**src/rtl/two_of_five_pkg.sv**
```systemverilog
// Shared definitions for the two-out-of-five word assembler: code patterns,
// error nibble, FSM state type and the pattern-to-digit decode function.
package two_of_five_pkg;

   localparam logic [4:0] CODE_0 = 5'b11000;
   localparam logic [4:0] CODE_1 = 5'b00011;
   localparam logic [4:0] CODE_2 = 5'b00101;
   localparam logic [4:0] CODE_3 = 5'b00110;
   localparam logic [4:0] CODE_4 = 5'b01001;
   localparam logic [4:0] CODE_5 = 5'b01010;
   localparam logic [4:0] CODE_6 = 5'b01100;
   localparam logic [4:0] CODE_7 = 5'b10001;
   localparam logic [4:0] CODE_8 = 5'b10010;
   localparam logic [4:0] CODE_9 = 5'b10100;

   localparam logic [3:0] ERR_NIBBLE = 4'hF;

   typedef enum logic {
      COLLECT = 1'b0,
      HOLD    = 1'b1
   } state_e;

   // Returns {valid, digit}; anything outside the ten legal patterns is invalid.
   function automatic logic [4:0] decode_digit(input logic [4:0] code);
      logic [4:0] res;
      res = {1'b0, ERR_NIBBLE};
      case (code)
         CODE_0:  res = {1'b1, 4'd0};
         CODE_1:  res = {1'b1, 4'd1};
         CODE_2:  res = {1'b1, 4'd2};
         CODE_3:  res = {1'b1, 4'd3};
         CODE_4:  res = {1'b1, 4'd4};
         CODE_5:  res = {1'b1, 4'd5};
         CODE_6:  res = {1'b1, 4'd6};
         CODE_7:  res = {1'b1, 4'd7};
         CODE_8:  res = {1'b1, 4'd8};
         CODE_9:  res = {1'b1, 4'd9};
         default: res = {1'b0, ERR_NIBBLE};
      endcase
      return res;
   endfunction

endpackage

```
**src/rtl/two_of_five_digit_decode.sv**
```systemverilog
// Combinational code-word decode; the checker's DET verdict overrides a legal pattern.
module two_of_five_digit_decode
   import two_of_five_pkg::*;
(
   input  logic [4:0] code_i,
   input  logic       det_i,
   output logic       dig_ok_o,
   output logic [3:0] digit_o
);

   logic [4:0] dec_s;

   assign dec_s    = decode_digit(code_i);
   assign dig_ok_o = dec_s[4] & ~det_i;
   assign digit_o  = dig_ok_o ? dec_s[3:0] : ERR_NIBBLE;

endmodule

```
**src/rtl/two_of_five_word_assembler.sv**
```systemverilog
// Packs DIGITS decoded two-out-of-five digits into one BCD word with a
// per-word error flag and a saturating invalid-word counter.
module two_of_five_word_assembler
   import two_of_five_pkg::*;
#(
   parameter int DIGITS = 4
) (
   input  logic                  clk_i,
   input  logic                  rst_n_i,
   input  logic                  in_valid_i,
   output logic                  in_ready_o,
   input  logic [4:0]            code_i,
   input  logic                  det_i,
   output logic                  out_valid_o,
   input  logic                  out_ready_i,
   output logic [4*DIGITS-1:0]   bcd_word_o,
   output logic                  out_err_o,
   input  logic                  clr_err_i,
   output logic [7:0]            err_count_o
);

   localparam logic [2:0] IDX_LAST = 3'(DIGITS - 1);

   state_e                state_q, state_d;
   logic [2:0]            idx_q, idx_d;
   logic [4*DIGITS-1:0]   word_q, word_d;
   logic                  err_q, err_d;
   logic [7:0]            cnt_q, cnt_d;
   logic                  live_q;

   logic                  dig_ok_s;
   logic [3:0]            digit_s;
   logic                  accept_s;
   logic                  inv_s;
   logic [4*DIGITS+3:0]   word_ext_s;

   two_of_five_digit_decode u_decode (
      .code_i   (code_i),
      .det_i    (det_i),
      .dig_ok_o (dig_ok_s),
      .digit_o  (digit_s)
   );

   // live_q keeps IN_READY low until the first edge after reset release.
   assign in_ready_o  = live_q & (state_q == COLLECT);
   assign out_valid_o = (state_q == HOLD);
   assign bcd_word_o  = word_q;
   assign out_err_o   = err_q;
   assign err_count_o = cnt_q;

   assign accept_s   = in_valid_i & in_ready_o;
   assign inv_s      = accept_s & ~dig_ok_s;
   assign word_ext_s = {word_q, digit_s};

   // Next-state logic for the collect/hold FSM, shift register and counter.
   always_comb begin
      state_d = state_q;
      idx_d   = idx_q;
      word_d  = word_q;
      err_d   = err_q;
      cnt_d   = cnt_q;

      case (state_q)
         COLLECT: begin
            if (accept_s) begin
               word_d = word_ext_s[4*DIGITS-1:0];
               err_d  = err_q | ~dig_ok_s;
               if (idx_q == IDX_LAST) begin
                  state_d = HOLD;
               end else begin
                  idx_d = idx_q + 3'd1;
               end
            end else begin
               state_d = COLLECT;
            end
         end
         HOLD: begin
            if (out_ready_i) begin
               state_d = COLLECT;
               idx_d   = 3'd0;
               err_d   = 1'b0;
            end else begin
               state_d = HOLD;
            end
         end
         default: begin
            state_d = COLLECT;
            idx_d   = 3'd0;
            err_d   = 1'b0;
         end
      endcase

      // A clear that coincides with an invalid accept still counts that word.
      if (clr_err_i) begin
         cnt_d = inv_s ? 8'd1 : 8'd0;
      end else if (inv_s && (cnt_q != 8'hFF)) begin
         cnt_d = cnt_q + 8'd1;
      end else begin
         cnt_d = cnt_q;
      end
   end

   // State and datapath registers.
   always_ff @(posedge clk_i or negedge rst_n_i) begin
      if (!rst_n_i) begin
         state_q <= COLLECT;
         idx_q   <= 3'd0;
         word_q  <= '0;
         err_q   <= 1'b0;
         cnt_q   <= 8'd0;
         live_q  <= 1'b0;
      end else begin
         state_q <= state_d;
         idx_q   <= idx_d;
         word_q  <= word_d;
         err_q   <= err_d;
         cnt_q   <= cnt_d;
         live_q  <= 1'b1;
      end
   end

endmodule

```
**config.mk**
```make
export PLATFORM = asap7
export DESIGN_NAME = two_of_five_word_assembler
export DESIGN_NICKNAME = d
export VERILOG_FILES = /design/src/rtl/two_of_five_pkg.sv /design/src/rtl/two_of_five_digit_decode.sv /design/src/rtl/two_of_five_word_assembler.sv
export SDC_FILE = /design/constraint.sdc
export NUM_CORES = 1
export LEC_CHECK = 0
export ABC_AREA = 1
export BUFFER_PORTS_ARGS = -buffer_cell BUFx2_ASAP7_75t_R
export CAP_MARGIN = 20
export CORE_MARGIN = 1
export CORE_UTILIZATION = 57
export CORNER = BC
export DETAILED_ROUTE_END_ITERATION = 6
export PLACE_DENSITY = 0.81
export SLEW_MARGIN = 20
export SYNTH_ARGS = -nofsm -noshare
export SYNTH_HDL_FRONTEND = slang
export SYNTH_HIERARCHICAL = 1
export SYNTH_MINIMUM_KEEP_SIZE = 0
export SYNTH_SLANG_ARGS = --single-unit
export TNS_END_PERCENT = 5
```
**constraint.sdc**
```tcl
# times in ps, capacitances in fF
create_clock -name clk_i -period 244 [get_ports clk_i]
set_clock_uncertainty 10 [all_clocks]
set_input_delay 36.6 -clock clk_i [delete_from_list [all_inputs] [get_ports clk_i]]
set_output_delay 36.6 -clock clk_i [all_outputs]
set_load 2 [all_outputs]
```
==> metrics, run 1 <==
CTS sink cnt 30; Final Max Tran Viols 0; top cell type by total area after synthesis DFFASRHQNx1; post-synthesis adder-cell area fraction 0%; unrepaired setup endpoints after global routing no; arrival time at the worst endpoint around 210 ps; Die Area 81.8 sq um; post-synthesis compound-gate area fraction between 10% and 20%; CTS Root Cell BUFx2; status completed; Avg Cell Area, Syn 0.129 sq um; chip height 9.04 um; Die W around 9 um; clock slew at reported path FFs between 20 and 25 ps; main combinational cell family by area after synthesis simple AND/OR/NAND/NOR gates; Max clock buf depth 2; Placement Rows 25; Synth area leaders DFFASRHQNx1, NOR2x1, NAND2x1; Post-DP HPWL 372 um; leakage power around 16 nW; routed len/inst around 1.3 um; clock latency on the worst-skew pair 36 ps; CP endpoint kind flip-flop; fmax ~5 GHz; CTS Buf Count 5; Power Dens Cells slightly above 20000 nW/um^2; Core Area ~47 sq um; Antenna diodes 0; min-delay worst type in2async; DRT antenna net count 0; xor-xnor portion of the synthesized cell area less than 1%; most instantiated cells after synthesis INVx1, NOR2x1, NAND2x1, DFFASRHQNx1, OAI21x1; ratio of cells with drive above 1 in the final layout 26.3%; GRT overflow 0; Area growth, synth to finish 22.1%; final setup TNS 0 ps; final WL approximately 460 um; Worst VDD drop ~0.0036 V; post-synthesis simple-gate area fraction a little under a third; register area share after synthesis 40.2%; Final Cycle Share between 80% and 90%; crit path kind reg2reg; Synth Instances 219; post-CTS setup buffers 0; PortBufs 37; Total Routing Usage GR 7.60%; Synth Flop Type DFFASRHQNx1; Final min period 201 ps; Worst Tran Pin Value between 90 and 100 ps; Post-synth ARST share 100%; io pins 38; top-area cell type share of the netlist area approximately 40%; FILL cells around 260; DRT iter0 DRCs 13; DR vias/cell between 5 and 6; drt pass-1 iters 2; max_slew headroom between 60 and 70%; Synth Cell Area ~28 sq um; CP Max Fanout 18; Synth cell types 27; FF+latch count, synth 30; pin count of the biggest net entering global routing 31; Startpoint Class flip-flop; post-cts sizing count 0; Power, Total approximately 0.7 mW; most common cell in the netlist INVx1; routability congestion estimate just over 0.5; first-pass GRT wire length 784 um; Post-CTS Hold Fix Bufs 0; CTS tree done; MaxCap Viol Count 0; vias approximately 1900; Final Hold Fails 0; final setup fails 0; worst endpoint required time about 260 ps; Initial Util 60.1%; DRC 0; NumNets Final 303; H-tree depth 2; Syn. warnings 33; vias in the first global route approximately 1900
worst max-delay path, stage by stage (launching register included):
cell         delay (ps)
DFFASRHQNx1          59
INVx4                12
NOR2x2               14
NAND2x2              34
NOR2x2               17
AOI21x1              19
NAND2x1              10
NAND2x1               9
flip-flops by register name, summed over array words and instances, names as in the netlist:
| signal | count |
|---|---|
| bcd_word_o | 16 |
| err_count_o | 8 |
| idx_q | 3 |
| live_q | 1 |
| out_err_o | 1 |
| out_valid_o | 1 |
worst paths after layout:
kind                                       startpoint  slack (ps)  depth (start not counted)                    endpoint
setup / recovery                out_valid_o$_DFF_PN0_          43                          7  err_count_o[4]$_DFFE_PN0P_
hold / removal                                rst_n_i           3                          1       out_err_o$_DFFE_PN0P_
min in group clk_i                        out_ready_i           7                          3       out_valid_o$_DFF_PN0_
setup reg to reg                out_valid_o$_DFF_PN0_          43                          7  err_count_o[4]$_DFFE_PN0P_
max in group asynchronous                     rst_n_i         197                          1   bcd_word_o[8]$_DFFE_PN0P_
hold reg to reg            err_count_o[2]$_DFFE_PN0P_          33                          1  err_count_o[2]$_DFFE_PN0P_
layout make-up:
cell class	instances	area, sq um	area share, %
clock buffer	8	0.889	2.58
inverter	42	1.92	5.57
multi-input combinational	141	14.5	41.9
sequential	30	11.4	32.9
tap	50	1.46	4.22
tie	31	1.36	3.93
timing repair buffer	41	3.05	8.83
power breakdown:
part	internal (mW)	switching (mW)
clock network	0.0824	0.0621
logic	0.125	0.154
registers	0.232	0.0463
cell usage in the layout, fill, tap and decap left out, drive strengths merged, types with 4 or more instances in the layout:
master	synthesis	layout
AND2	4	4
AND3	6	6
AO21	19	19
AOI21	12	12
BUF	5	49
DFFASRHQN	30	30
INV	42	42
NAND2	35	35
NAND3	4	4
NOR2	41	41
OAI21	13	13
TIEHI	1	31
through the flow:
stage | std cells | area [sq um] | util, % | setup WS [ps] | hold slack (ps)
CTS | 343 | 34.5 | 73.4 | 44.5 | 4.11
floorplan | 249 | 29.6 | - | 24.6 | 9.70
detailed placement | 335 | 33.6 | 71.5 | 11.9 | 32.6
global placement | 335 | 33.6 | 71.5 | 13.8 | 32.9
finish | 343 | 34.5 | 73.4 | 43.4 | 2.92
global route | 343 | 34.5 | 73.4 | 36.2 | 5.39
logic make-up after synthesis:
| kind of cell | after synthesis |
|---|---|
| compound gates | 49 |
| buf+inv | 47 |
| flops | 30 |
| other cells | 1 |
| xor+xnor | 1 |
| simple gates | 91 |
per-layer routing:
metal / part of all wire, % / wire (um) / vias up / track usage [%]
M1: - / - / 786 / -
M2: 35 / 161 / 1019 / 16.1
M3: 51 / 232 / 88 / 15.5
M4: 9.9 / 45 / 26 / 3.07
M5: 3.5 / 16 / 0 / 2.45
M6: 0 / 0 / 0 / 0
M7: 0 / 0 / - / 0
No activity file was read; power rests on OpenSTA's default activity.
==> inputs of run 2 (changes only) <==
Settings changed: CORE_UTILIZATION 57 to 51, PLACE_DENSITY 0.81 to 0.77.
Clock period 244 ps to 180 ps, I/O delays scaled along.
==> metrics, run 2 (same netlist as run 1, synthesis figures left out) <==
status completed (unchanged); DRC 0 (unchanged); commonest non-fill, non-tap cells in the layout BUFx2, INVx1, NOR2x1 (unchanged); Post-DP HPWL 391 um (was 372 um); Largest stage delay, worst path 31 ps (was 59 ps); WP buf/inv 2 (was 1); max_slew headroom 69.6% (was 68.8%); final WL 474 um (was 455 um); CTS Buf Count 5 (unchanged); pin count of the biggest net entering global routing 31 (unchanged); Core Area 53.9 sq um (was 47.0 sq um); max reg flops 16 (unchanged); vias 2023 (was 1919); DRT antenna net count 0 (unchanged); vias in the first global route 2011 (was 1858); Worst VDD drop 0.00620 V (was 0.00359 V); io pins 38 (unchanged); final setup fails 0 (unchanged); worst endpoint required time 194 ps (was 257 ps); DRT iter0 DRCs 21 (was 13); PortBufs 37 (unchanged); leakage power 18.7 nW (was 16.1 nW); Power Dens Cells 26600 nW/um^2 (was 20300 nW/um^2); CP Cell Sequence BUFx2 > NOR2x1 > NAND2x1 > AOI21x1 > OAI21x1 > NOR2x2 > INVx2 > NAND3x2 > OAI21x1 > NAND2x1 > NAND2x1 (was INVx4 > NOR2x2 > NAND2x2 > NOR2x2 > AOI21x1 > NAND2x1 > NAND2x1); Critical-path top delay cell OAI21x1 (was DFFASRHQNx1); H-tree depth 2 (unchanged); post-CTS setup buffers 0 (unchanged); final std cells w/o fill 374 (was 343); Final Hold Fails 0 (unchanged); Antenna diodes 0 (unchanged); Max clock buf depth 2 (unchanged); arrival time at the worst endpoint 191 ps (was 213 ps); clock latency on the worst-skew pair 37 ps (was 36 ps); routed len/inst 1.27 um (was 1.33 um); NumNets Final 330 (was 303); ratio of cells with drive above 1 in the final layout 33.4% (was 26.3%); CP most frequent cell NAND2x1; drt pass-1 iters 4 (was 2); chip height 9.45 um (was 9.04 um); Final Cycle Share 98.1%; final worst setup slack 3.46 ps (was 43.4 ps); Total Routing Usage GR 7.08% (was 7.60%); Area growth, synth to finish 31.2% (was 22.1%); crit path kind in2reg (was reg2reg); CTS sink cnt 30 (unchanged); routability congestion estimate 0.526 (was 0.519); dpl cells 364 (was 335); FILL cells 323 (was 259); Initial Util 52.4% (was 60.1%); min-delay worst type in2async (unchanged); Die Area 89.2 sq um (was 81.8 sq um); clock slew at reported path FFs 21 ps (was 20 ps); reg-to-reg critical path startpoint err_count_o[0]$_DFFE_PN0P_ (was out_valid_o$_DFF_PN0_); unrepaired setup endpoints after global routing yes (was no); Worst Tran Pin Value 97.3 ps (was 99.7 ps); pre-CTS setup slack -36.2 ps (was 11.9 ps); crit path from code_i[0] (was out_valid_o$_DFF_PN0_); final setup TNS 0 ps (unchanged); most common cell after layout, fill and taps aside BUFx2 (unchanged); CP delay by family, top simple AND/OR/NAND/NOR gates (unchanged); CTS Root Cell BUFx2 (unchanged); DR vias/cell 5.41 (was 5.59); GRT overflow 0 (unchanged); CTS tree done (unchanged); Final min period 177 ps; CP endpoint kind flip-flop (unchanged); Die W 9.45 um (was 9.04 um); Startpoint Class input port (was flip-flop); first-pass GRT wire length 823 um (was 784 um); fmax around 5.7 GHz; MaxCap Viol Count 0 (unchanged); Placement Rows 27 (was 25); CP Max Fanout 7 (was 18); Final Max Tran Viols 0 (unchanged)
run 2: changes by cell type in the layout (fill, tap and decap cells not counted), sizes merged:
cell | previous run | this run
INV | 42 | 43
BUF | 49 | 75
run 2: where the power goes:
| part | total, mW | internal [mW] | leakage [nW] | switching (mW) |
|---|---|---|---|---|
| Clock | 0.207 | 0.115 | 0.723 | 0.0922 |
| Sequential | 0.371 | 0.314 | 3.38 | 0.0571 |
| Combinational | 0.409 | 0.189 | 14.6 | 0.220 |
run 2: cell type report:
| type | instances | area (sq um) | share of cell area (%) |
|---|---|---|---|
| Inverter | 42 | 1.97 | 5.31 |
| Clock buffer | 7 | 0.831 | 2.24 |
| Sequential cell | 30 | 11.4 | 30.7 |
| Clock inverter | 1 | 0.0729 | 0.197 |
| Tap cell | 54 | 1.57 | 4.25 |
| Multi-Input combinational cell | 141 | 14.5 | 39.0 |
| Tie cell | 31 | 1.36 | 3.66 |
| Timing Repair Buffer | 68 | 5.44 | 14.7 |
run 2: per-layer routing:
| metal | track usage [%] | wire length (um) | share of wire (%) | vias to the layer above |
|---|---|---|---|---|
| M1 | - | - | - | 838 |
| M2 | 15.0 | 180 | 38 | 1078 |
| M3 | 14.6 | 239 | 50 | 85 |
| M4 | 2.73 | 40 | 8.4 | 22 |
| M5 | 2.08 | 14 | 3.0 | 0 |
| M6 | 0 | 0 | 0 | 0 |
| M7 | 0 | 0 | 0 | - |
run 2: final timing paths:
| check | end | cells past startpoint | slack (ps) |
|---|---|---|---|
| setup / recovery | err_count_o[4]$_DFFE_PN0P_ | 11 | 3 |
| hold / removal | err_count_o[0]$_DFFE_PN0P_ | 2 | 4 |
| setup reg to reg | err_count_o[4]$_DFFE_PN0P_ | 6 | 5 |
| hold reg to reg | idx_q[1]$_DFFE_PN0P_ | 1 | 33 |
| max in group asynchronous | bcd_word_o[13]$_DFFE_PN0P_ | 2 | 135 |
| min in group clk_i | err_count_o[5]$_DFFE_PN0P_ | 4 | 4 |
run 2: timing repair:
action / CTS / global route
gates resized for setup: 0 / 1
setup endpoints to repair: 0 / 3
endpoints found under the hold margin: 31 / 0
hold buffers: 2 / 0
run 2: stage by stage:
stage / total power [mW] / utilization, % / instance area (sq um) / hold WS (ps)
floorplan: 0.654 / - / 29.6 / 0.0965
global placement: 0.783 / 66.8 / 36.0 / 32.9
detailed placement: 0.789 / 66.8 / 36.0 / 33.2
CTS: 0.994 / 68.7 / 37.1 / 1.85
global route: 1.03 / 68.8 / 37.1 / 1.83
finish: 0.987 / 68.8 / 37.1 / 3.53
==> inputs of run 3 (changes only) <==
Settings changed: PLACE_DENSITY 0.77 to 0.8.
==> metrics, run 3 (same netlist as run 1, synthesis figures left out) <==
Final min period 174 ps (was 177 ps); CTS sink cnt 30 (unchanged); Power Dens Cells 26500 nW/um^2 (was 26600 nW/um^2); Clock Power Share 21.0% (about the same); unrepaired setup endpoints after global routing no (was yes); Initial Util 52.4% (unchanged); max_slew headroom 69.3% (was 69.6%); NumNets Final 330 (unchanged); Die W 9.45 um (unchanged); ratio of cells with drive above 1 in the final layout 33.4% (unchanged); Max clock buf depth 2 (unchanged); final std cells w/o fill 374 (unchanged); vias 1997 (was 2023); chip height 9.45 um (unchanged); Final Max Tran Viols 0 (unchanged); Net Switching 0.368 mW (was 0.369 mW); R2R setup slack 6 ps (was 5 ps); CP delay by family, top simple AND/OR/NAND/NOR gates (unchanged); Post-DP HPWL 394 um (was 391 um); commonest non-fill, non-tap cells in the layout BUFx2, INVx1, NOR2x1 (unchanged); Area growth, synth to finish 31.4% (was 31.2%); arrival time at the worst endpoint 188 ps (was 191 ps); Startpoint Class flip-flop (was input port); DRT antenna net count 0 (unchanged); final setup fails 0 (unchanged); Core Area 53.9 sq um (unchanged); Sw Ratio 37.3% (was 37.4%); post-CTS setup buffers 0 (unchanged); dpl cells 364 (unchanged); DR vias/cell 5.34 (was 5.41); routability congestion estimate 0.538 (was 0.526); Worst Tran Pin Value 98.4 ps (was 97.3 ps); Worst VDD drop 0.00633 V (was 0.00620 V); MaxCap Viol Count 0 (unchanged); GRT overflow 0 (unchanged); Reg power frac 37.6% (about the same); CP endpoint kind flip-flop (unchanged); clock latency on the worst-skew pair 37 ps (about the same); max reg flops 16 (unchanged); Total Routing Usage GR 7.00% (was 7.08%); Util after Layout 68.9% (was 68.8%); drt pass-1 iters 4 (unchanged); pre-CTS setup slack -31.3 ps (was -36.2 ps); final setup TNS 0 ps (unchanged); status completed (unchanged); fmax 5.74 GHz (was 5.66 GHz); final WL 470 um (was 474 um); DRT iter0 DRCs 32 (was 21); min-delay worst type in2async (unchanged); WP buf/inv 0 (was 2); pin count of the biggest net entering global routing 31 (unchanged); io pins 38 (unchanged); M2 Wirelength 176 um (was 180 um); Logic pwr share 41.3% (was 41.4%); Largest stage delay, worst path 56 ps (was 31 ps); final worst setup slack 5.92 ps (was 3.46 ps); Final Cycle Share 96.7% (was 98.1%); first-pass GRT wire length 812 um (was 823 um); WL M4 42 um (was 40 um); routed len/inst 1.26 um (was 1.27 um); CTS tree done (unchanged); vias in the first global route 1948 (was 2011); Int Pwr 0.618 mW (about the same); Critical-path top delay cell DFFASRHQNx1 (was OAI21x1); H-tree depth 2 (unchanged); CP Max Fanout 4 (was 7); CTS Root Cell BUFx2 (unchanged); clock slew at reported path FFs 22 ps (was 21 ps); crit path kind reg2reg (was in2reg); routed wl M3 238 um (was 239 um); most common cell after layout, fill and taps aside BUFx2 (unchanged); worst endpoint required time 193 ps (was 194 ps); post-route cell area 37.1 sq um (about the same); FILL cells 319 (was 323); CTS Buf Count 5 (unchanged); Final Hold Fails 0 (unchanged); PortBufs 37 (unchanged); Antenna diodes 0 (unchanged); leakage power 18.6 nW (was 18.7 nW); Die Area 89.2 sq um (unchanged); DRC 0 (unchanged); CP Cell Sequence NOR2x2 > NAND2x2 > NOR2x2 > OAI21x1 > NAND2x1 > NAND2x1 (was BUFx2 > NOR2x1 > NAND2x1 > AOI21x1 > OAI21x1 > NOR2x2 > INVx2 > NAND3x2 > OAI21x1 > NAND2x1 > NAND2x1); Placed Area 36.1 sq um (was 36.0 sq um); Placement Rows 27 (unchanged)
[run 3: final cells by class]
cell class                 instances  area (sq um)  area share, %
timing repair buffer              68          5.50           14.8
tap                               54          1.57           4.24
clock inverter                     1        0.0729          0.196
sequential                        30          11.4           30.6
inverter                          42          1.97           5.30
multi-input combinational        141          14.5           39.0
tie                               31          1.36           3.65
clock buffer                       7         0.831           2.24
[run 3: timing repair]
| item | CTS | global route |
|---|---|---|
| endpoints found under the setup margin | 0 | 1 |
| gates resized for setup | 0 | 1 |
| hold buffers | 2 | 0 |
| endpoints found under the hold margin | 31 | 0 |
[run 3: path summary, 6_finish.rpt]
check / start / end / depth (start not counted)
max: err_count_o[0]$_DFFE_PN0P_ / err_count_o[4]$_DFFE_PN0P_ / 6
min: rst_n_i / bcd_word_o[12]$_DFFE_PN0P_ / 2
max reg2reg: err_count_o[0]$_DFFE_PN0P_ / err_count_o[4]$_DFFE_PN0P_ / 6
min reg2reg: idx_q[1]$_DFFE_PN0P_ / idx_q[1]$_DFFE_PN0P_ / 1
max in group asynchronous: rst_n_i / bcd_word_o[1]$_DFFE_PN0P_ / 2
min in group clk_i: clr_err_i / err_count_o[5]$_DFFE_PN0P_ / 4
[run 3: worst register-to-register path, delay by kind of cell (launching register included)]
kind / cells / stage delay (ps)
compound gates: 1 / 21
flops: 1 / 56
simple gates: 5 / 74
[run 3: layer usage]
layer  part of all wire (%)  up-vias  track usage, %
M7                        0        -               0
M1                        -      839               -
M3                       51       98            14.6
M4                      8.9       26            2.73
M6                        0        0               0
M2                       37     1034            15.0
M5                      2.8        0            1.79
[run 3: power groups by stage]
stage                     clock network (mW)  logic, mW  registers [mW]
after global routing                   0.217      0.429           0.376
final                                  0.208      0.408           0.371
after CTS                              0.210      0.412           0.372
after floorplan                            0      0.276           0.378
after detailed placement                   0      0.409           0.379
after global placement                     0      0.405           0.377
[run 3: metrics by stage]
stage / power, mW / hold slack [ps]
5_1_grt: 1.02 / 2.99
4_1_cts: 0.993 / 3.59
3_5_place_dp: 0.788 / 33.3
3_3_place_gp: 0.783 / 32.5
2_1_floorplan: 0.654 / 0.0965
6_report: 0.986 / 4.38
